This design was run with a modified .lib file in place of the original IHP SG13G2 PDK's. Gate delays, capacitances and power were changed (see the excerpt below), so these are not the results of the original IHP SG13G2. The PDK's .lef, .gds and wire RC files are unchanged.

### config.mk
export PLATFORM = ihp-sg13g2
export DESIGN_NAME = clk_disp_scan
export DESIGN_NICKNAME = d
export VERILOG_FILES = /design/src/rtl/clk_disp_scan.sv
export SDC_FILE = /design/constraint.sdc
export NUM_CORES = 1
export LEC_CHECK = 0
export BUFFER_PORTS_ARGS = -buffer_cell sg13g2_buf_2
export CAP_MARGIN = 15
export CORE_ASPECT_RATIO = 0.5
export CORE_MARGIN = 25
export CORE_UTILIZATION = 44
export DETAILED_ROUTE_END_ITERATION = 7
export LIB_FILES = /design/modified/sg13g2_stdcell_typ_1p20V_25C.lib
export PLACE_DENSITY = 0.75
export SYNTH_ARGS = -nofsm -noshare
export SYNTH_HDL_FRONTEND = slang
export SYNTH_SLANG_ARGS = --single-unit
### constraint.sdc
create_clock -name CLK -period 2.3 [get_ports CLK]
set_input_delay 0.23 -clock CLK [delete_from_list [all_inputs] [get_ports CLK]]
set_output_delay 0.23 -clock CLK [all_outputs]
set_load 0.03 [all_outputs]
### src/rtl/clk_disp_scan.sv
// Reads binary hrs/mins once per display frame, converts them to BCD with a sequential
// double-dabble FSM, and scans the four digits onto a multiplexed 7-segment display.
module clk_disp_scan #(
  parameter int REFRESH_DIV  = 50000,
  parameter bit COMMON_ANODE = 1'b1
) (
  input  logic       CLK,
  input  logic       rst_n,
  input  logic [7:0] hrs,
  input  logic [7:0] mins,
  input  logic       colon_en,
  input  logic       blank,
  output logic [6:0] seg,
  output logic       dp,
  output logic [3:0] an
);

  localparam int              CNT_W   = $clog2(REFRESH_DIV);
  localparam logic [CNT_W-1:0] CNT_MAX = CNT_W'(REFRESH_DIV - 1);
  localparam logic [6:0]      SEG_POL = COMMON_ANODE ? 7'h00 : 7'h7F;
  localparam logic [3:0]      AN_POL  = COMMON_ANODE ? 4'h0 : 4'hF;
  localparam logic            DP_POL  = COMMON_ANODE ? 1'b0 : 1'b1;
  localparam logic [3:0]      DASH    = 4'hF;

  typedef enum logic [1:0] {
    ST_IDLE  = 2'd0,
    ST_LOAD  = 2'd1,
    ST_SHIFT = 2'd2,
    ST_DONE  = 2'd3
  } state_t;

  // Active-low segment pattern; any non-decimal code (the DASH marker) lights g only.
  function automatic logic [6:0] seg_code(input logic [3:0] d);
    logic [6:0] s;
    case (d)
      4'd0:    s = 7'b1000000;
      4'd1:    s = 7'b1111001;
      4'd2:    s = 7'b0100100;
      4'd3:    s = 7'b0110000;
      4'd4:    s = 7'b0011001;
      4'd5:    s = 7'b0010010;
      4'd6:    s = 7'b0000010;
      4'd7:    s = 7'b1111000;
      4'd8:    s = 7'b0000000;
      4'd9:    s = 7'b0010000;
      default: s = 7'b0111111;
    endcase
    return s;
  endfunction

  function automatic logic [3:0] adj(input logic [3:0] n);
    return (n >= 4'd5) ? (n + 4'd3) : n;
  endfunction

  // One double-dabble iteration on {hundreds, tens, ones, binary}.
  function automatic logic [19:0] dabble_step(input logic [19:0] v);
    logic [19:0] t;
    t = {adj(v[19:16]), adj(v[15:12]), adj(v[11:8]), v[7:0]};
    return {t[18:0], 1'b0};
  endfunction

  logic [CNT_W-1:0] cnt_r;
  logic [1:0]       idx_r;
  logic             first_r;
  state_t           state_r, state_nx_s;
  logic [2:0]       bit_cnt_r;
  logic [19:0]      hrs_sh_r, mins_sh_r;
  logic [3:0][3:0]  digit_r;
  logic [6:0]       seg_r;
  logic             dp_r;
  logic [3:0]       an_r;
  logic             wrap_s, frame_start_s, hrs_over_s, mins_over_s;

  assign wrap_s        = (cnt_r == CNT_MAX);
  assign frame_start_s = first_r | (wrap_s & (idx_r == 2'd3));
  assign hrs_over_s    = (hrs_sh_r[19:16] != 4'd0);
  assign mins_over_s   = (mins_sh_r[19:16] != 4'd0);

  // Refresh counter, digit index and the post-reset frame-start flag.
  always_ff @(posedge CLK or negedge rst_n) begin
    if (!rst_n) begin
      cnt_r   <= '0;
      idx_r   <= 2'd0;
      first_r <= 1'b1;
    end else begin
      first_r <= 1'b0;
      if (wrap_s) begin
        cnt_r <= '0;
        idx_r <= idx_r + 2'd1;
      end else begin
        cnt_r <= cnt_r + CNT_W'(1);
      end
    end
  end

  // FSM state register.
  always_ff @(posedge CLK or negedge rst_n) begin
    if (!rst_n) state_r <= ST_IDLE;
    else        state_r <= state_nx_s;
  end

  // FSM next-state logic.
  always_comb begin
    state_nx_s = state_r;
    case (state_r)
      ST_IDLE:  state_nx_s = frame_start_s ? ST_LOAD : ST_IDLE;
      ST_LOAD:  state_nx_s = ST_SHIFT;
      ST_SHIFT: state_nx_s = (bit_cnt_r == 3'd7) ? ST_DONE : ST_SHIFT;
      ST_DONE:  state_nx_s = ST_IDLE;
      default:  state_nx_s = ST_IDLE;
    endcase
  end

  // Conversion datapath; digit registers change only in DONE so a frame is never torn.
  always_ff @(posedge CLK or negedge rst_n) begin
    if (!rst_n) begin
      bit_cnt_r <= 3'd0;
      hrs_sh_r  <= 20'd0;
      mins_sh_r <= 20'd0;
      digit_r   <= '0;
    end else begin
      case (state_r)
        ST_LOAD: begin
          hrs_sh_r  <= {12'd0, hrs};
          mins_sh_r <= {12'd0, mins};
          bit_cnt_r <= 3'd0;
        end
        ST_SHIFT: begin
          hrs_sh_r  <= dabble_step(hrs_sh_r);
          mins_sh_r <= dabble_step(mins_sh_r);
          bit_cnt_r <= bit_cnt_r + 3'd1;
        end
        ST_DONE: begin
          digit_r[0] <= mins_over_s ? DASH : mins_sh_r[11:8];
          digit_r[1] <= mins_over_s ? DASH : mins_sh_r[15:12];
          digit_r[2] <= hrs_over_s  ? DASH : hrs_sh_r[11:8];
          digit_r[3] <= hrs_over_s  ? DASH : hrs_sh_r[15:12];
        end
        default: begin
          bit_cnt_r <= bit_cnt_r;
        end
      endcase
    end
  end

  // Registered display drive, one cycle behind the digit index.
  always_ff @(posedge CLK or negedge rst_n) begin
    if (!rst_n) begin
      seg_r <= 7'h7F ^ SEG_POL;
      an_r  <= 4'hF ^ AN_POL;
      dp_r  <= 1'b1 ^ DP_POL;
    end else begin
      seg_r <= seg_code(digit_r[idx_r]) ^ SEG_POL;
      an_r  <= (blank ? 4'hF : ~(4'b0001 << idx_r)) ^ AN_POL;
      dp_r  <= ((idx_r == 2'd2) && colon_en ? 1'b0 : 1'b1) ^ DP_POL;
    end
  end

  assign seg = seg_r;
  assign an  = an_r;
  assign dp  = dp_r;

endmodule

### ihp-sg13g2_excerpts/config.mk
# From ihp-sg13g2/config.mk (excerpt)
# The design's config.mk overrides what is set with ?=.
export DONT_USE_CELLS += \
sg13g2_lgcp_1 \
sg13g2_sighold \
sg13g2_slgcp_1 \
sg13g2_dfrbp_2
export IO_PLACER_V ?= Metal2
export IO_PLACER_H ?= Metal3
export CORE_MARGIN ?= 17.5
export PLACE_DENSITY ?= 0.65
export MIN_ROUTING_LAYER    ?= Metal2
export MAX_ROUTING_LAYER    ?= Metal5
### ihp-sg13g2_excerpts/tech.lef
# From ihp-sg13g2/lef/sg13g2_tech.lef (excerpt)
LAYER Metal2
  TYPE ROUTING ;
  DIRECTION VERTICAL ;
  PITCH 0.48 ;
  WIDTH 0.20 ;
END Metal2
LAYER Metal3
  TYPE ROUTING ;
  DIRECTION HORIZONTAL ;
  PITCH 0.42 ;
  WIDTH 0.20 ;
END Metal3
LAYER Metal4
  TYPE ROUTING ;
  DIRECTION VERTICAL ;
  PITCH 0.48 ;
  WIDTH 0.20 ;
END Metal4
LAYER Metal5
  TYPE ROUTING ;
  DIRECTION HORIZONTAL ;
  PITCH 0.42 ;
  WIDTH 0.20 ;
END Metal5
# From ihp-sg13g2/lef/sg13g2_stdcell.lef (excerpt)
SITE CoreSite
  CLASS CORE ;
  SIZE 0.48 BY 3.78 ;
END CoreSite
### ihp-sg13g2_excerpts/setRC.tcl
# From ihp-sg13g2/setRC.tcl (excerpt)
# Resistance in kohm and capacitance in pF, per um of wire. Final timing uses extracted values instead.
set_layer_rc -layer Metal2 -resistance 2.53519E-03 -capacitance 1.69121E-04
set_layer_rc -layer Metal3 -resistance 1.54329E-03 -capacitance 1.82832E-04
set_layer_rc -layer Metal4 -resistance 6.31424E-04 -capacitance 1.66454E-04
set_layer_rc -layer Metal5 -resistance 6.84051E-04 -capacitance 8.57431E-05
set_wire_rc -signal -resistance 2.07259E-03 -capacitance 1.73072E-04
set_wire_rc -clock -resistance 2.48603E-03 -capacitance 1.44812E-04
### ihp-sg13g2_excerpts/modified/cells.lib
/* Modified .lib (not the original IHP SG13G2 values) */
/* An excerpt, not the whole library; the values are the modified ones that the flow read. It holds,
   for a selection of cell families, the type with the most instances after synthesis of run 1. It
   also covers part of the worst setup path after layout of run 1. Delay tables are given for some
   arcs of that path, cut to the rows and columns near its slews and loads. Where several tables fit
   an arc's edges, the slowest sets its delay; tables that set no delay on this path are left out.
   Further tables are examples, with their first few index points only. Everything else is left out.
   */
/* /design/modified/sg13g2_stdcell_typ_1p20V_25C.lib (modified) */
library (sg13g2_stdcell_typ_1p20V_25C) {
  delay_model : table_lookup;
  capacitive_load_unit (1,pf);
  leakage_power_unit : "1pW";
  time_unit : "1ns";
  voltage_unit : "1V";
  input_threshold_pct_fall : 50;
  input_threshold_pct_rise : 50;
  nom_voltage : 1.2;
  output_threshold_pct_fall : 50;
  output_threshold_pct_rise : 50;
  slew_lower_threshold_pct_fall : 20;
  slew_lower_threshold_pct_rise : 20;
  slew_upper_threshold_pct_fall : 80;
  slew_upper_threshold_pct_rise : 80;
  power_lut_template (POWER_7x7ds1) {
    variable_1 : input_transition_time;
    variable_2 : total_output_net_capacitance;
  }
  lu_table_template (TIMING_DELAY_7x7ds1) {
    variable_1 : input_net_transition;
    variable_2 : total_output_net_capacitance;
  }
  power_lut_template (passive_POWER_7x1ds1) {
    variable_1 : input_transition_time;
  }
  cell (sg13g2_a22oi_1) {
    area : 10.8486;
    cell_leakage_power : 149.974;
    pin (Y) {
      direction : "output";
      function : "!((A1*A2)+(B1*B2))";
      timing () {
        related_pin : "A1";
        timing_sense : negative_unate;
        timing_type : combinational;
        cell_rise (TIMING_DELAY_7x7ds1) {
          index_1 ("0.0186, 0.0966, 0.174");
          index_2 ("0.001, 0.0234");
          values ( \
            "0.0567791, 0.194827", \
            "0.0861294, 0.229799", \
            "0.103583, 0.258908" \
          );
        }
      }
    }
    pin (A1) {
      direction : "input";
      capacitance : 0.00297947;
    }
    pin (A2) {
      direction : "input";
      capacitance : 0.00297186;
    }
    pin (B1) {
      direction : "input";
      capacitance : 0.00291636;
    }
    pin (B2) {
      direction : "input";
      capacitance : 0.00289477;
    }
  }
  cell (sg13g2_and3_1) {
    area : 12.7008;
    cell_leakage_power : 164.261;
    pin (X) {
      direction : "output";
      function : "(A*B*C)";
      timing () {
        related_pin : "A";
        timing_sense : positive_unate;
        timing_type : combinational;
        cell_rise (TIMING_DELAY_7x7ds1) {
          index_1 ("0.0186, 0.0966");
          index_2 ("0.001, 0.0234");
          values ( \
            "0.120467, 0.221781", \
            "0.163078, 0.265076" \
          );
        }
      }
    }
    pin (A) {
      direction : "input";
      capacitance : 0.00240893;
    }
    pin (B) {
      direction : "input";
      capacitance : 0.00238869;
    }
    pin (C) {
      direction : "input";
      capacitance : 0.00239636;
    }
  }
  cell (sg13g2_buf_1) {
    area : 7.2576;
    cell_leakage_power : 124.658;
    pin (X) {
      direction : "output";
      function : "A";
      timing () {
        related_pin : "A";
        timing_sense : positive_unate;
        timing_type : combinational;
        cell_rise (TIMING_DELAY_7x7ds1) {
          index_1 ("0.0186, 0.0966, 0.174");
          index_2 ("0.001, 0.0234, 0.039");
          values ( \
            "0.0596411, 0.138378, 0.190669", \
            "0.0995692, 0.179074, 0.23145", \
            "0.124546, 0.204935, 0.257212" \
          );
        }
      }
    }
    pin (A) {
      direction : "input";
      capacitance : 0.00235393;
    }
  }
  cell (sg13g2_dfrbpq_1) {
    area : 48.9888;
    cell_leakage_power : 811.72;
    pin (Q) {
      direction : "output";
      function : "IQ";
      timing () {
        related_pin : "CLK";
        timing_sense : non_unate;
        timing_type : rising_edge;
        cell_rise (TIMING_DELAY_7x7ds1) {
          index_1 ("0.0186, 0.0966");
          index_2 ("0.0234, 0.039, 0.0648, 0.108");
          values ( \
            "0.378861, 0.452931, 0.575829, 0.780246", \
            "0.44409, 0.518359, 0.640645, 0.845197" \
          );
        }
      }
    }
    pin (CLK) {
      direction : "input";
      capacitance : 0.00332362;
      internal_power () {
        rise_power (passive_POWER_7x1ds1) {
          index_1 ("0.0186, 0.0966, 0.174");
          values ( \
            "0.0106049, 0.0102341, 0.0102594" \
          );
        }
      }
    }
    pin (D) {
      direction : "input";
      capacitance : 0.00170354;
    }
    pin (RESET_B) {
      direction : "input";
      capacitance : 0.00610399;
    }
    ff (IQ,IQN) {
      clear : "RESET_B'";
      clocked_on : "CLK";
      next_state : "D";
    }
  }
  cell (sg13g2_inv_1) {
    area : 5.4432;
    cell_leakage_power : 49.1425;
    pin (Y) {
      direction : "output";
      function : "!(A)";
      timing () {
        related_pin : "A";
        timing_sense : negative_unate;
        timing_type : combinational;
        cell_rise (TIMING_DELAY_7x7ds1) {
          index_1 ("0.0186, 0.0966, 0.174");
          index_2 ("0.001, 0.0234");
          values ( \
            "0.0213873, 0.0882928", \
            "0.0414267, 0.132474", \
            "0.0514377, 0.167471" \
          );
        }
      }
      internal_power () {
        related_pin : "A";
        rise_power (POWER_7x7ds1) {
          index_1 ("0.0186, 0.0966");
          index_2 ("0.001, 0.0234, 0.039");
          values ( \
            "0.00201943, 0.00259686, 0.00258892", \
            "0.00201883, 0.00227543, 0.00237739" \
          );
        }
      }
    }
    pin (A) {
      direction : "input";
      capacitance : 0.00332624;
    }
  }
  cell (sg13g2_mux2_1) {
    area : 18.144;
    cell_leakage_power : 344.875;
    pin (X) {
      direction : "output";
      function : "(!S*A0)+(S*A1)";
      timing () {
        related_pin : "S";
        timing_sense : negative_unate;
        timing_type : combinational;
        when : "(A0 * !A1)";
        cell_fall (TIMING_DELAY_7x7ds1) {
          index_1 ("0.0966, 0.174, 0.3294");
          index_2 ("0.001, 0.0234, 0.039");
          values ( \
            "0.271747, 0.376035, 0.433309", \
            "0.30536, 0.409462, 0.466971", \
            "0.353576, 0.457826, 0.515176" \
          );
        }
      }
    }
    pin (A0) {
      direction : "input";
      capacitance : 0.00339227;
    }
    pin (A1) {
      direction : "input";
      capacitance : 0.00351922;
    }
    pin (S) {
      direction : "input";
      capacitance : 0.00616138;
    }
  }
  cell (sg13g2_mux4_1) {
    area : 38.1024;
    pin (X) {
      direction : "output";
      function : "(A0*(!S0*!S1))+(A1*(S0*!S1))+(A2*(!S0*S1))+(A3*(S0*S1))";
      timing () {
        related_pin : "S0";
        timing_sense : negative_unate;
        timing_type : combinational;
        when : "(A2 * !A3 * S1)";
        cell_fall (TIMING_DELAY_7x7ds1) {
          index_1 ("0.174, 0.3294, 0.6408");
          index_2 ("0.0234, 0.039");
          values ( \
            "0.537832, 0.600868", \
            "0.596248, 0.659027", \
            "0.684394, 0.746966" \
          );
        }
      }
    }
    pin (A0) {
      direction : "input";
      capacitance : 0.00339453;
    }
    pin (A1) {
      direction : "input";
      capacitance : 0.00336688;
    }
    pin (A2) {
      direction : "input";
      capacitance : 0.00339288;
    }
    pin (A3) {
      direction : "input";
      capacitance : 0.00346823;
    }
    pin (S0) {
      direction : "input";
      capacitance : 0.0100635;
    }
    pin (S1) {
      direction : "input";
      capacitance : 0.00612202;
    }
  }
  cell (sg13g2_nand2_1) {
    area : 7.2576;
    cell_leakage_power : 79.6207;
    pin (Y) {
      direction : "output";
      function : "!(A*B)";
      timing () {
        related_pin : "A";
        timing_sense : negative_unate;
        timing_type : combinational;
        cell_rise (TIMING_DELAY_7x7ds1) {
          index_1 ("0.0186, 0.0966");
          index_2 ("0.001, 0.0234");
          values ( \
            "0.0363488, 0.138976", \
            "0.069929, 0.207221" \
          );
        }
      }
    }
    pin (A) {
      direction : "input";
      capacitance : 0.00294365;
    }
    pin (B) {
      direction : "input";
      capacitance : 0.00303768;
    }
  }
  cell (sg13g2_nor2_1) {
    area : 7.2576;
    cell_leakage_power : 66.3388;
    pin (Y) {
      direction : "output";
      function : "!(A+B)";
    }
    pin (A) {
      direction : "input";
      capacitance : 0.00279743;
    }
    pin (B) {
      direction : "input";
      capacitance : 0.00268554;
    }
  }
  cell (sg13g2_nor2_2) {
    area : 10.8864;
    pin (Y) {
      direction : "output";
      function : "!(A+B)";
      timing () {
        related_pin : "B";
        timing_sense : negative_unate;
        timing_type : combinational;
        cell_rise (TIMING_DELAY_7x7ds1) {
          index_1 ("0.174, 0.3294, 0.6408");
          index_2 ("0.001, 0.0234, 0.039");
          values ( \
            "0.0664962, 0.172926, 0.227295", \
            "0.0821679, 0.219347, 0.285355", \
            "0.102744, 0.285176, 0.371209" \
          );
        }
      }
    }
    pin (A) {
      direction : "input";
      capacitance : 0.00533905;
    }
    pin (B) {
      direction : "input";
      capacitance : 0.00515597;
    }
  }
  cell (sg13g2_nor3_2) {
    area : 16.3296;
    pin (Y) {
      direction : "output";
      function : "!(A+B+C)";
      timing () {
        related_pin : "C";
        timing_sense : negative_unate;
        timing_type : combinational;
        cell_rise (TIMING_DELAY_7x7ds1) {
          index_1 ("0.0186, 0.0966");
          index_2 ("0.001, 0.0468");
          values ( \
            "0.0495388, 0.271273", \
            "0.0743943, 0.302638" \
          );
        }
      }
    }
    pin (A) {
      direction : "input";
      capacitance : 0.00529891;
    }
    pin (B) {
      direction : "input";
      capacitance : 0.00529166;
    }
    pin (C) {
      direction : "input";
      capacitance : 0.0051261;
    }
  }
  cell (sg13g2_o21ai_1) {
    area : 9.072;
    cell_leakage_power : 160.833;
    pin (Y) {
      direction : "output";
      function : "!((A1+A2)*B1)";
      timing () {
        related_pin : "A1";
        timing_sense : negative_unate;
        timing_type : combinational;
        cell_rise (TIMING_DELAY_7x7ds1) {
          index_1 ("0.0186, 0.0966");
          index_2 ("0.001, 0.0234");
          values ( \
            "0.0614942, 0.205737", \
            "0.0877204, 0.235549" \
          );
        }
      }
      internal_power () {
        related_pin : "B1";
        rise_power (POWER_7x7ds1) {
          index_1 ("0.0186, 0.0966");
          index_2 ("0.001, 0.0234, 0.039");
          values ( \
            "0.00222672, 0.00290197, 0.00289195", \
            "0.00202507, 0.00259164, 0.00264287" \
          );
        }
      }
    }
    pin (A1) {
      direction : "input";
      capacitance : 0.00394471;
    }
    pin (A2) {
      direction : "input";
      capacitance : 0.0039085;
    }
    pin (B1) {
      direction : "input";
      capacitance : 0.00375527;
    }
  }
  cell (sg13g2_or2_1) {
    area : 9.072;
    cell_leakage_power : 103.406;
    pin (X) {
      direction : "output";
      function : "(A+B)";
      timing () {
        related_pin : "A";
        timing_sense : positive_unate;
        timing_type : combinational;
        cell_rise (TIMING_DELAY_7x7ds1) {
          index_1 ("0.0186, 0.0966, 0.174");
          index_2 ("0.001, 0.0234");
          values ( \
            "0.0715857, 0.155373", \
            "0.118784, 0.203236", \
            "0.149221, 0.234777" \
          );
        }
      }
    }
    pin (A) {
      direction : "input";
      capacitance : 0.00278969;
    }
    pin (B) {
      direction : "input";
      capacitance : 0.00259575;
    }
  }
  cell (sg13g2_tiehi) {
    area : 7.2576;
    cell_leakage_power : 59.8081;
    pin (L_HI) {
      direction : "output";
      function : "1";
    }
  }
  cell (sg13g2_xnor2_1) {
    area : 14.5152;
    cell_leakage_power : 155.814;
    pin (Y) {
      direction : "output";
      function : "!(A^B)";
      timing () {
        related_pin : "A";
        timing_sense : non_unate;
        timing_type : combinational;
        cell_rise (TIMING_DELAY_7x7ds1) {
          index_1 ("0.0186, 0.0966");
          index_2 ("0.001, 0.0234");
          values ( \
            "0.0658193, 0.225562", \
            "0.0991447, 0.264485" \
          );
        }
      }
    }
    pin (A) {
      direction : "input";
      capacitance : 0.0059591;
    }
    pin (B) {
      direction : "input";
      capacitance : 0.00539361;
    }
  }
}
The following results are with the modified .lib, not the original.
# == Word level (Yosys, flattened, before mapping) ==
# Memories as Yosys holds them, arrays and structs flattened. A register that Yosys moved wholly into a read port is not among the register bits.
# Index checks and enable logic that the tools add are counted.
# word_totals
reg_bits,85
rom_bits,112
input_bits,20
wordCells,68
n_memories,1
# classes
n_addsub,9
order_cmp,7
n_eq_ne,7
shift,1
mux,21
n_bitwise,3
n_reduce_logical,6
# memory_table
memory,depth,word_bits,rd,rd_ports_with_merged_regs,wr,line_no,text
(no name shown),16,7,1,1,0,35,case (d)
# ops
op,count
20-bit case mux with 2 select lines,2
4-bit 2-to-1 mux,10
4-bit by 3-bit greater-or-equal comparator with 1-bit output (second input constant),6
16-bit by 1-bit adder with 16-bit output (second input constant),1
4-bit by 2-bit adder with 4-bit output (second input constant),4
16-bit == test (second input constant),1
16-bit 2-to-1 mux,1
4-bit binary-select mux with 2-bit select,1
2-bit == test (second input constant),4
2-bit case mux with 4 select lines,1
4-bit nonzero test,2
3-bit by 2-bit adder with 3-bit output (second input constant),2
3-bit 2-to-1 mux,2
3-bit case mux with 2 select lines,1
4-bit NOT,1
1-bit by 2-bit left shift with 4-bit output (first input constant),1
3-bit by 1-bit adder with 3-bit output (second input constant),1
3-bit == test (second input constant),1
2-bit by 3-bit less-than comparator with 1-bit output (second input constant),1
1-bit 2-to-1 mux,3
2-bit by 1-bit adder with 2-bit output (second input constant),1
2-bit by 1-bit == test with 1-bit output (second input constant),1
2-bit logical NOT,1
2-bit nonzero test,1
4 further kinds,4

# == Logic depth before layout (Yosys ltp) ==
# Gate-level depths: netlist of run 1.
# logic_depth
ltp_word,5
depth_mapped,6
ltp_nobuf,4

# == Least setup slack after synthesis of run 1 ==
# No wires, ideal clock.
# synth_path
path_type,register -> register
startpoint,reg idx_r[1]
endpoint,"reg seg_r[3], in the netlist seg[3]"
arrival_time_ns,1.438
setup_slack_ns,0.640
stages_incl_launch_ff,6
n_path_buf,1
synth_period_minus_slack_ns,1.660
path_cell_list,dfrbpq_1 > buf_16 > mux4_1 > nor2_2 > mux2_1 > nor3_2
# synth_via
elab_chain_cells,2
# synth_lines
item,line_no,text
from (decl),63,logic [1:0] idx_r;
from (signal assigned),89,idx_r <= idx_r + 2'd1;
4-bit binary-select mux with 2-bit select,153,seg_r <= seg_code(digit_r[idx_r]) ^ SEG_POL;
4-bit 2-to-1 mux (implied by the code),153,
to (decl),69,logic [6:0] seg_r;
# Every way passes these cells. The select of a mux whose other input is x is not followed.
# A chain may end at the register's enable or synchronous reset.

# == Worst setup path in the final report of run 1 ==
# Same ends and word-level chain as after synthesis.

# == The excerpt's cells in the synthesized netlist of run 1 ==
# synth_cells_by_type
cell_type,count,area_um2
dfrbpq_1,92,4507.0
o21ai_1,75,680.4
inv_1,63,342.9
nand2_1,34,246.8
a22oi_1,31,336.3
nor2_1,25,181.4
buf_1,21,152.4
xnor2_1,18,261.3
mux2_1,13,235.9
or2_1,13,117.9
mux4_1,4,152.4
and3_1,3,38.1
nor3_2,2,32.7
nor2_2,1,10.9
tiehi,1,7.3
types not in the excerpt (16),108,1159.4
all cells,504,8463.0

# == Worst setup path after layout of run 1, arc by arc ==
# Extracted parasitics: loads include the wires, and delays are computed at the effective capacitance, not at the whole load.
# layout_launch
path_type,register -> register
launch_clock_arrival_ns,0.3737
# layout_path_arcs
cell_type,arc,edge_in_out,input_wire_delay_ns,in_slew_ns,load_cap_pF,arc_delay_ns
dfrbpq_1,CLK to Q,rise to rise,0.0000,0.0367,0.0571,0.5538
mux4_1,S0 to X,rise to fall,0.0008,0.4024,0.0350,0.6631
nor2_2,B to Y,fall to rise,0.0004,0.2163,0.0113,0.1236
mux2_1,S to X,rise to fall,0.0000,0.1035,0.0089,0.3114
nor3_2,C to Y,fall to rise,0.0000,0.0871,0.0026,0.0796
# layout_path_end
arrival_time_ns,2.1063
required_time_ns,2.4576
setup_slack_ns,0.3513

The following results are with the modified .lib, not the original.
==> impl_metrics.tcl, run 1 <==
set metrics [dict create \
    outcome "finished with violations" \
    violations "fanout limit" \
    fp.dieH_um 148 \
    via_per_inst 6.18 \
    path_max_fanout 8 \
    firstDrtPassIters 4 \
    postRouteAntennaNets 0 \
    start_kind "flip-flop" \
    clockBufferDepth 2 \
    rsz0062_at_grt "false" \
    maxCapViolations 0 \
    drc 0 \
    worst_ep_required_time_ps 2460 \
    synthTopCellsByArea "dfrbpq_1, o21ai_1, inv_1" \
    cts_inserted_buffers 17 \
    port_buffers 31 \
    cp-end-kind "flip-flop" \
    max_slew_margin 0.812 \
    fmax_mhz 513 \
    critical_path_class "reg2reg" \
    crit_chain "mux4_1 > nor2_2 > mux2_1 > nor3_2" \
    wl_metal2_mm 6.93 \
    clkPwrFrac 0.251 \
    synthDistinctLibCells 31 \
    globalplace.congestion 0.467 \
    final.setup_skew_ps 9.32 \
    path_buf_inv 0 \
    cts_tree "done" \
    core_area_um2 18500 \
    wl_mm 13.6 \
    clkSinkCount 92 \
    syn_to_final_growth_pct 14.1 \
    wl_per_cell_um 23.6 \
    hpwl_mm 10.1 \
    slowest_stage "mux4_1" \
    synth_top_area_cell "dfrbpq_1" \
    drive_above_1_share 0.106 \
    switching_share 0.276 \
    grt_max_degree 17 \
    hp-class "in2reg" \
    tightest_slew_ps 471 \
    wl_metal4_um 235 \
    r2r_cells 4 \
    setup_tns_ps 0 \
    dr_wl_metal3_mm 6.47 \
    postPlaceCellArea_um2 8870 \
    final-hold-violation-count 0 \
    htreeDepth 4 \
    first_iter_violations 238 \
    start_util 0.458 \
    die_w_um 246 \
    avgSynthCellArea_um2 16.8 \
    ios 32 \
    p_seq_frac 0.463 \
    critical_path.top_delay_family "multiplexers" \
    fin_crit_sh 0.847 \
    clkSlewWorstSetupHoldPaths_ps 40 \
    ctsResizeCount 0 \
    postCtsSetupBuffers 0 \
    grt-ovfl-total 0 \
    r2r_slack_ps 350 \
    gr-usage-all-layers 0.0517 \
    num_vias 3570 \
    max_stage_delay_ps 660 \
    drv_fanout 1 \
    rows 25 \
    tap_cells 0 \
    power.total_w 0.00661 \
    crit_cells 4 \
    antenna_found_initial 0 \
    internal_power_w 0.00479 \
    syn_area_um2 8460 \
    yosys_warnings 1 \
    n_antenna_cell 0 \
    ir_drop_v 0.00711 \
    fin_nets 596 \
    grt_pass1_vias 3791 \
    post-synth-top-area-fraction 0.533 \
    grt_pass1_wl_mm 22.5 \
    seq_area_frac_synth 0.533 \
    p_switching_w 0.00182 \
    synth_nets 524 \
    ys_ff_latch 92 \
    arrival_ps 2110 \
    synth_ff_type "dfrbpq_1" \
    setup_viol 0 \
    slew_violations 0 \
    p_leak_nw 663 \
    holdPathStages 2 \
    period_needed_ps 1950 \
    cts-root-buf "buf_8" \
    final_cell_area_um2 9660 \
    insertion_delay_ps 380 \
    p_per_area_nw_per_um2 685 \
    synthCells 504 \
    die_area_um2 36400 \
    combPwrFrac 0.285 \
]
==> power by group through the flow <==
stage	Clock (W)	Sequential (W)	Combinational, W
final	0.00166	0.00306	0.00189
after floorplan	0	0.00297	0.00151
after CTS	0.00169	0.00306	0.00188
after detailed placement	0	0.00308	0.00187
after global placement	0	0.00308	0.00182
after global routing	0.00176	0.00311	0.00210
==> flip-flops by register name, summed over array words and instances, names as in the netlist <==
register	cells
seg	7
dp	1
first_r	1
hrs_sh_r	20
digit_r	16
an	4
bit_cnt_r	3
state_r	2
cnt_r	16
idx_r	2
mins_sh_r	20
==> cell type report <==
| type | instances | area [um2] |
|---|---|---|
| fillers | 990 | 8810 |
| flip-flops and latches | 92 | 4510 |
| multi-input cells | 319 | 3350 |
| clock buffers | 17 | 749 |
| repair buffers | 82 | 682 |
| inverters | 63 | 343 |
| clock inverters | 4 | 21.8 |
| tie cells | 1 | 7.26 |
==> routing by layer <==
| metal | GRT usage | share of wire | vias to the layer above |
|---|---|---|---|
| Metal1 | - | - | 1931 |
| Metal2 | 0.121 | 0.51 | 1598 |
| Metal3 | 0.0894 | 0.47 | 41 |
| Metal4 | 0 | 0.017 | 0 |
| Metal5 | 0 | 0 | - |
==> synth_stat cells (2+ instances only) <==
library cell  count
a21o_1           11
a21oi_1          12
a221oi_1          3
a22oi_1          31
and2_1            3
and3_1            3
buf_1            21
buf_2             7
dfrbpq_1         92
inv_1            63
mux2_1           13
mux4_1            4
nand2_1          34
nand2b_1         11
nand3_1          25
nand4_1           5
nor2_1           25
nor2b_1          11
nor3_1            7
nor3_2            2
nor4_1            3
nor4_2            3
o21ai_1          75
or2_1            13
xnor2_1          18
xor2_1            4
==> path summary, 6_finish.rpt <==
kind                              from            to
setup / recovery              idx_r[1]        seg[3]
hold / removal                colon_en            dp
setup reg to reg              idx_r[1]        seg[3]
min in group asynchronous        rst_n  mins_sh_r[4]
hold reg to reg            digit_r[12]   digit_r[12]
max in group asynchronous        rst_n         an[1]
==> timing repair <==
action | 4_1_cts | 5_1_grt
endpoints found under the hold margin | 2 | 0
hold buffers | 1 | 0
setup endpoints to repair | 0 | 0
==> layout by cell type (no fill, tap or decap), types with 3 or more instances in the layout <==
cell	netlist	final
dfrbpq_1	92	92
xor2_1	4	4
nor3_1	7	7
a21oi_1	12	12
nand2b_1	11	11
nand4_1	5	5
buf_1	21	44
nand3_1	25	25
and3_1	3	3
nor2b_1	11	11
buf_16	1	16
nor4_2	3	3
inv_1	63	67
o21ai_1	75	75
a22oi_1	31	31
or2_1	13	13
nor2_1	25	25
buf_2	7	35
and2_1	3	3
mux4_1	4	4
xnor2_1	18	18
nor4_1	3	3
a221oi_1	3	3
mux2_1	13	13
nand2_1	34	34
a21o_1	11	11
==> cell families after synthesis <==
kind of cell | Yosys count | synth area share
DFF | 92 | 0.533
muxes | 17 | 0.0459
xor gates and xnor gates | 22 | 0.0377
AOI/OAI and AO/OA | 132 | 0.155
other | 1 | 0.000858
buffers and inverters | 92 | 0.0714
and+or+nand+nor | 148 | 0.157
==> worst reg2reg max path, delay by kind of cell (launching register included) <==
| family | cells | stage delay (ps) |
|---|---|---|
| mux | 2 | 970 |
| flops | 1 | 550 |
| simple gates | 2 | 200 |
==> stage by stage <==
stage | cells | setup slack [ps] | hold WS, ps | utilization
after global routing | 578 | 215 | 63.3 | 0.523
after global placement | 556 | 431 | 415 | 0.480
after CTS | 578 | 343 | 74.1 | 0.523
after detailed placement | 556 | 359 | 416 | 0.480
after floorplan | 504 | 640 | 313 | -
final | 578 | 351 | 86.1 | 0.523
Note: power is estimated with default switching activity, not from simulation.
==> inputs of run 2 (changes only) <==
==> constraint.sdc (replaced) <==
create_clock -name CLK -period 1.8 [get_ports CLK]
set_input_delay 0.18 -clock CLK [delete_from_list [all_inputs] [get_ports CLK]]
set_output_delay 0.18 -clock CLK [all_outputs]
set_load 0.03 [all_outputs]
The following results are with the modified .lib, not the original.
==> run 2 against run 1 <==
The run still ends with fanout limit unresolved. Combinational power grew 31%. Clock power grew 27%. First-iteration DRC count shrank 16%.
==> impl_metrics.tcl, run 2 (synthesis results as in run 1) <==
set metrics [dict create \
    seq_area_um2 4510 \
    antenna_found_initial 0 \
    n_antenna_cell 0 \
    ios 32 \
    fmax_mhz 577 \
    final_cell_area_um2 9810 \
    drv_fanout 1 \
    r2r_slack_ps 70 \
    rows 25 \
    violations "fanout limit" \
    drive_above_1_share 0.118 \
    dr_wl_metal3_mm 6.58 \
    die_area_um2 36400 \
    ir_drop_v 0.00826 \
    outcome "finished with violations" \
    insertion_delay_ps 370 \
    clkSlewWorstSetupHoldPaths_ps 40 \
    tightest_slew_ps 364 \
    startpoint "cnt_r[4]" \
    postRouteAntennaNets 0 \
    wl_per_cell_um 23.6 \
    start_kind "flip-flop" \
    syn_to_final_growth_pct 15.8 \
    timing.hold.ws_ps 33.8 \
    slew_violations 0 \
    final.setup_skew_ps 2.75 \
    core_area_um2 18500 \
    worstReg2RegStart "cnt_r[4]" \
    fp.dieH_um 148 \
    drc 0 \
    grt_pass1_wl_mm 23.0 \
    fin_nets 613 \
    num_vias 3667 \
    r2r_cells 4 \
    hpwl_mm 10.5 \
    worst_ep_required_time_ps 1920 \
    instances_no_fill 595 \
    path_max_fanout 5 \
    grt_max_degree 17 \
    max_stage_delay_ps 360 \
    multi_input_area_um2 3350 \
    grt-ovfl-total 0 \
    fin_crit_sh 0.963 \
    p_per_area_nw_per_um2 866 \
    worst_r2r_endpoint "state_r[0]" \
    p_leak_nw 644 \
    tap_cells 0 \
    clockBufferDepth 2 \
    globalplace.congestion 0.472 \
    cp-end-kind "flip-flop" \
    grt_pass1_vias 3809 \
    period_needed_ps 1730 \
    mostFrequentLayoutCells "dfrbpq_1, o21ai_1, inv_1" \
    max_slew_margin 0.855 \
    die_w_um 246 \
    fin_util 0.531 \
    gr-usage-all-layers 0.0529 \
    crit_path_end "state_r[0]" \
    slowest_stage "dfrbpq_2" \
    wl_mm 14.0 \
    final_common_cell "dfrbpq_1" \
    via_per_inst 6.16 \
    final-hold-violation-count 0 \
    cts_tree "done" \
    cts_inserted_buffers 17 \
    wl_metal2_mm 7.14 \
    port_buffers 31 \
    postPlaceCellArea_um2 9000 \
    first_iter_violations 201 \
    critical_path_class "reg2reg" \
    clkSinkCount 92 \
    start_util 0.458 \
    dpl.cell_count 572 \
    hp-class "in2reg" \
    reg_top3 "hrs_sh_r: 20 flops, mins_sh_r: 20 flops" \
    num-fill-cells 1022 \
    htreeDepth 4 \
    wl_metal4_um 328 \
    setup_viol 0 \
    maxCapViolations 0 \
    firstDrtPassIters 4 \
    cts-root-buf "buf_8" \
    arrival_ps 1850 \
    crit_chain "or4_2 > nor4_2 > nand4_1 > a221oi_1" \
]
run 2: metrics by stage:
step / setup WS [ps] / setup TNS (ps) / power (W)
2_1_floorplan: 140 / 0 / 0.00572
3_3_place_gp: 183 / 0 / 0.00631
3_5_place_dp: 21.2 / 0 / 0.00638
4_1_cts: 8.37 / 0 / 0.00853
5_1_grt: -3.88 / -3.88 / 0.00893
6_report: 66.0 / 0 / 0.00849
run 2: how the worst min path moves through the flow:
stage	start	endpoint	slack (ps)	cells after the start
final	colon_en	dp	30	2
after global routing	colon_en	dp	4	2
after CTS	colon_en	dp	9	2
after detailed placement	blank	an[3]	370	2
after global placement	blank	an[0]	370	2
after floorplan	blank	an[0]	260	1
run 2: report_power, final:
part,internal (W),switching [W]
registers,0.00357,0.000338
clock network,0.00144,0.000665
logic,0.00113,0.00134
run 2: area by class of cell:
class	instances	area share
flip-flops and latches	92	0.460
multi-input cells	319	0.341
repair buffers	99	0.0840
clock buffers	17	0.0764
inverters	63	0.0350
clock inverters	4	0.00222
tie cells	1	0.000740
run 2: metal layers:
| metal | up-vias | part of all wire | global-route usage |
|---|---|---|---|
| Metal2 | 1618 | 0.51 | 0.126 |
| Metal3 | 78 | 0.47 | 0.0888 |
| Metal1 | 1971 | - | - |
| Metal4 | 0 | 0.023 | 0.000965 |
| Metal5 | - | 0 | 0 |
run 2: timing repair:
action	in CTS	in global routing
pin swaps	1	3
endpoints found under the setup margin	1	9
hold buffers	1	0
setup buffers	0	1
endpoints found under the hold margin	4	0
cloned	0	0
resized for setup	0	4
run 2: critical path: cells and delay by family, from the launching register on:
family | cells | cell delay (ps)
compound gates | 1 | 220
flops | 1 | 360
simple gates | 3 | 900
==> inputs of run 3 (changes only) <==
--- a/config.mk
+++ b/config.mk
@@ -9,10 +9,10 @@
 export CAP_MARGIN = 15
 export CORE_ASPECT_RATIO = 0.5
 export CORE_MARGIN = 25
-export CORE_UTILIZATION = 44
+export CORE_UTILIZATION = 55
 export DETAILED_ROUTE_END_ITERATION = 7
 export LIB_FILES = /design/modified/sg13g2_stdcell_typ_1p20V_25C.lib
-export PLACE_DENSITY = 0.75
+export PLACE_DENSITY = 0.88
 export SYNTH_ARGS = -nofsm -noshare
 export SYNTH_HDL_FRONTEND = slang
 export SYNTH_SLANG_ARGS = --single-unit
The following results are with the modified .lib, not the original.
==> run 3 against run 2 <==
The run still ends with fanout limit unresolved. Combinational power barely moved. Cell count decreased by 1.5%. Clock-buffer cell count is the same. Fmax decreased by 1.1%. Utilization up 14 points. Critical path type unchanged. Critical endpoint unchanged. Highest routed layer is now Metal5.
==> impl_metrics.tcl, run 3 (synthesis results as in run 1) <==
set metrics [dict create \
    firstDrtPassIters 4 \
    fmax_mhz 570 \
    insertion_delay_ps 370 \
    crit_chain "nand4_1 > buf_2 > nor4_2 > nand4_1 > a221oi_1" \
    grt_pass1_wl_mm 23.0 \
    grt_max_degree 17 \
    first_iter_violations 277 \
    power.total_w 0.00850 \
    cts_tree "done" \
    num_vias 3698 \
    die_w_um 225 \
    gr-usage-all-layers 0.0619 \
    antenna_found_initial 0 \
    wl_mm 14.0 \
    start_util 0.583 \
    core_area_um2 14500 \
    via_per_inst 6.31 \
    reg_top3 "hrs_sh_r: 20 flops, mins_sh_r: 20 flops" \
    postRouteAntennaNets 0 \
    final_common_cell "dfrbpq_1" \
    drive_above_1_share 0.116 \
    max_slew_margin 0.820 \
    wl_per_cell_um 23.8 \
    path_max_fanout 5 \
    critical_path_class "reg2reg" \
    n_antenna_cell 0 \
    slowest_stage "dfrbpq_1" \
    outcome "finished with violations" \
    ios 32 \
    syn_to_final_growth_pct 15.3 \
    port_buffers 31 \
    tightest_slew_ps 451 \
    die_area_um2 31000 \
    holdPathStages 3 \
    hp-class "in2reg" \
    cp-end-kind "flip-flop" \
    grt-ovfl-total 0 \
    drv_fanout 1 \
    clkSlewWorstSetupHoldPaths_ps 40 \
    clockBufferDepth 2 \
    critical_path.top_delay_family "simple AND/OR/NAND/NOR gates" \
    worst_ep_required_time_ps 1930 \
    fin_crit_sh 0.975 \
    crit_top_cell "nand4_1" \
    start_kind "flip-flop" \
    tap_cells 0 \
    drc 0 \
    clkSinkCount 92 \
    dp_slack_ps 26.4 \
    rows 22 \
    ir_drop_v 0.0112 \
    maxCapViolations 0 \
    max_stage_delay_ps 400 \
    period_needed_ps 1750 \
    grt_pass1_vias 3762 \
    fin_nets 604 \
    arrival_ps 1890 \
    cts-root-buf "buf_8" \
    cts_inserted_buffers 17 \
    mostFrequentLayoutCells "dfrbpq_1, o21ai_1, inv_1" \
    final.setup_skew_ps 9.57 \
    path_buf_inv 1 \
    final-hold-violation-count 0 \
    htreeDepth 4 \
    r2r_cells 5 \
    setup_viol 0 \
    p_per_area_nw_per_um2 871 \
    crit_cells 5 \
    hpwl_mm 10.4 \
    slew_violations 0 \
    p_leak_nw 407 \
    globalplace.congestion 0.506 \
    violations "fanout limit" \
    fp.dieH_um 138 \
    worst_slack_ps 45.9 \
]
-- run 3: power by group --
part | switching, W | internal, W
Clock | 0.000663 | 0.00144
Sequential | 0.000355 | 0.00357
Combinational | 0.00135 | 0.00112
-- run 3: what timing repair did --
item / CTS / global route
setup buffers: 0 / 1
hold buffers: 1 / 1
gates resized for setup: 0 / 2
endpoints found under the hold margin: 4 / 1
setup endpoints to repair: 0 / 12
-- run 3: cell type report --
| class | instances | area, um2 |
|---|---|---|
| Timing Repair Buffer | 90 | 778 |
| Sequential cell | 92 | 4510 |
| Multi-Input combinational cell | 319 | 3350 |
| Clock inverter | 4 | 21.8 |
| Clock buffer | 17 | 749 |
| Fill cell | 682 | 4770 |
| Inverter | 63 | 343 |
| Tie cell | 1 | 7.26 |
-- run 3: routing by layer --
| layer | up-vias | track usage | wire [um] |
|---|---|---|---|
| Metal2 | 1666 | 0.152 | 7240 |
| Metal5 | - | 0 | 35 |
| Metal4 | 2 | 0.000140 | 396 |
| Metal3 | 83 | 0.101 | 6300 |
| Metal1 | 1947 | - | - |
-- run 3: stage by stage --
step / utilization / hold WS, ps / std cells / area, um2 / setup TNS [ps]
2_1_floorplan: - / 263 / 504 / 8460 / 0
3_3_place_gp: 0.615 / 367 / 562 / 8940 / 0
3_5_place_dp: 0.615 / 374 / 562 / 8940 / 0
4_1_cts: 0.669 / 31.0 / 584 / 9730 / 0
5_1_grt: 0.671 / 48.8 / 586 / 9760 / -39.3
6_report: 0.671 / 64.6 / 586 / 9760 / 0
-- run 3: final timing paths --
kind	slack (ps)	startpoint	to
max	50	cnt_r[1]	state_r[0]
min	60	mins[6]	mins_sh_r[6]
max reg2reg	50	cnt_r[1]	state_r[0]
min reg2reg	480	digit_r[8]	digit_r[8]
max in group asynchronous	1010	rst_n	digit_r[11]
min in group asynchronous	180	rst_n	mins_sh_r[0]
-- run 3: tightest hold or removal path, cell delays in order --
cell and delay [ps]:
buf_2 70, o21ai_1 80, o21ai_1 50
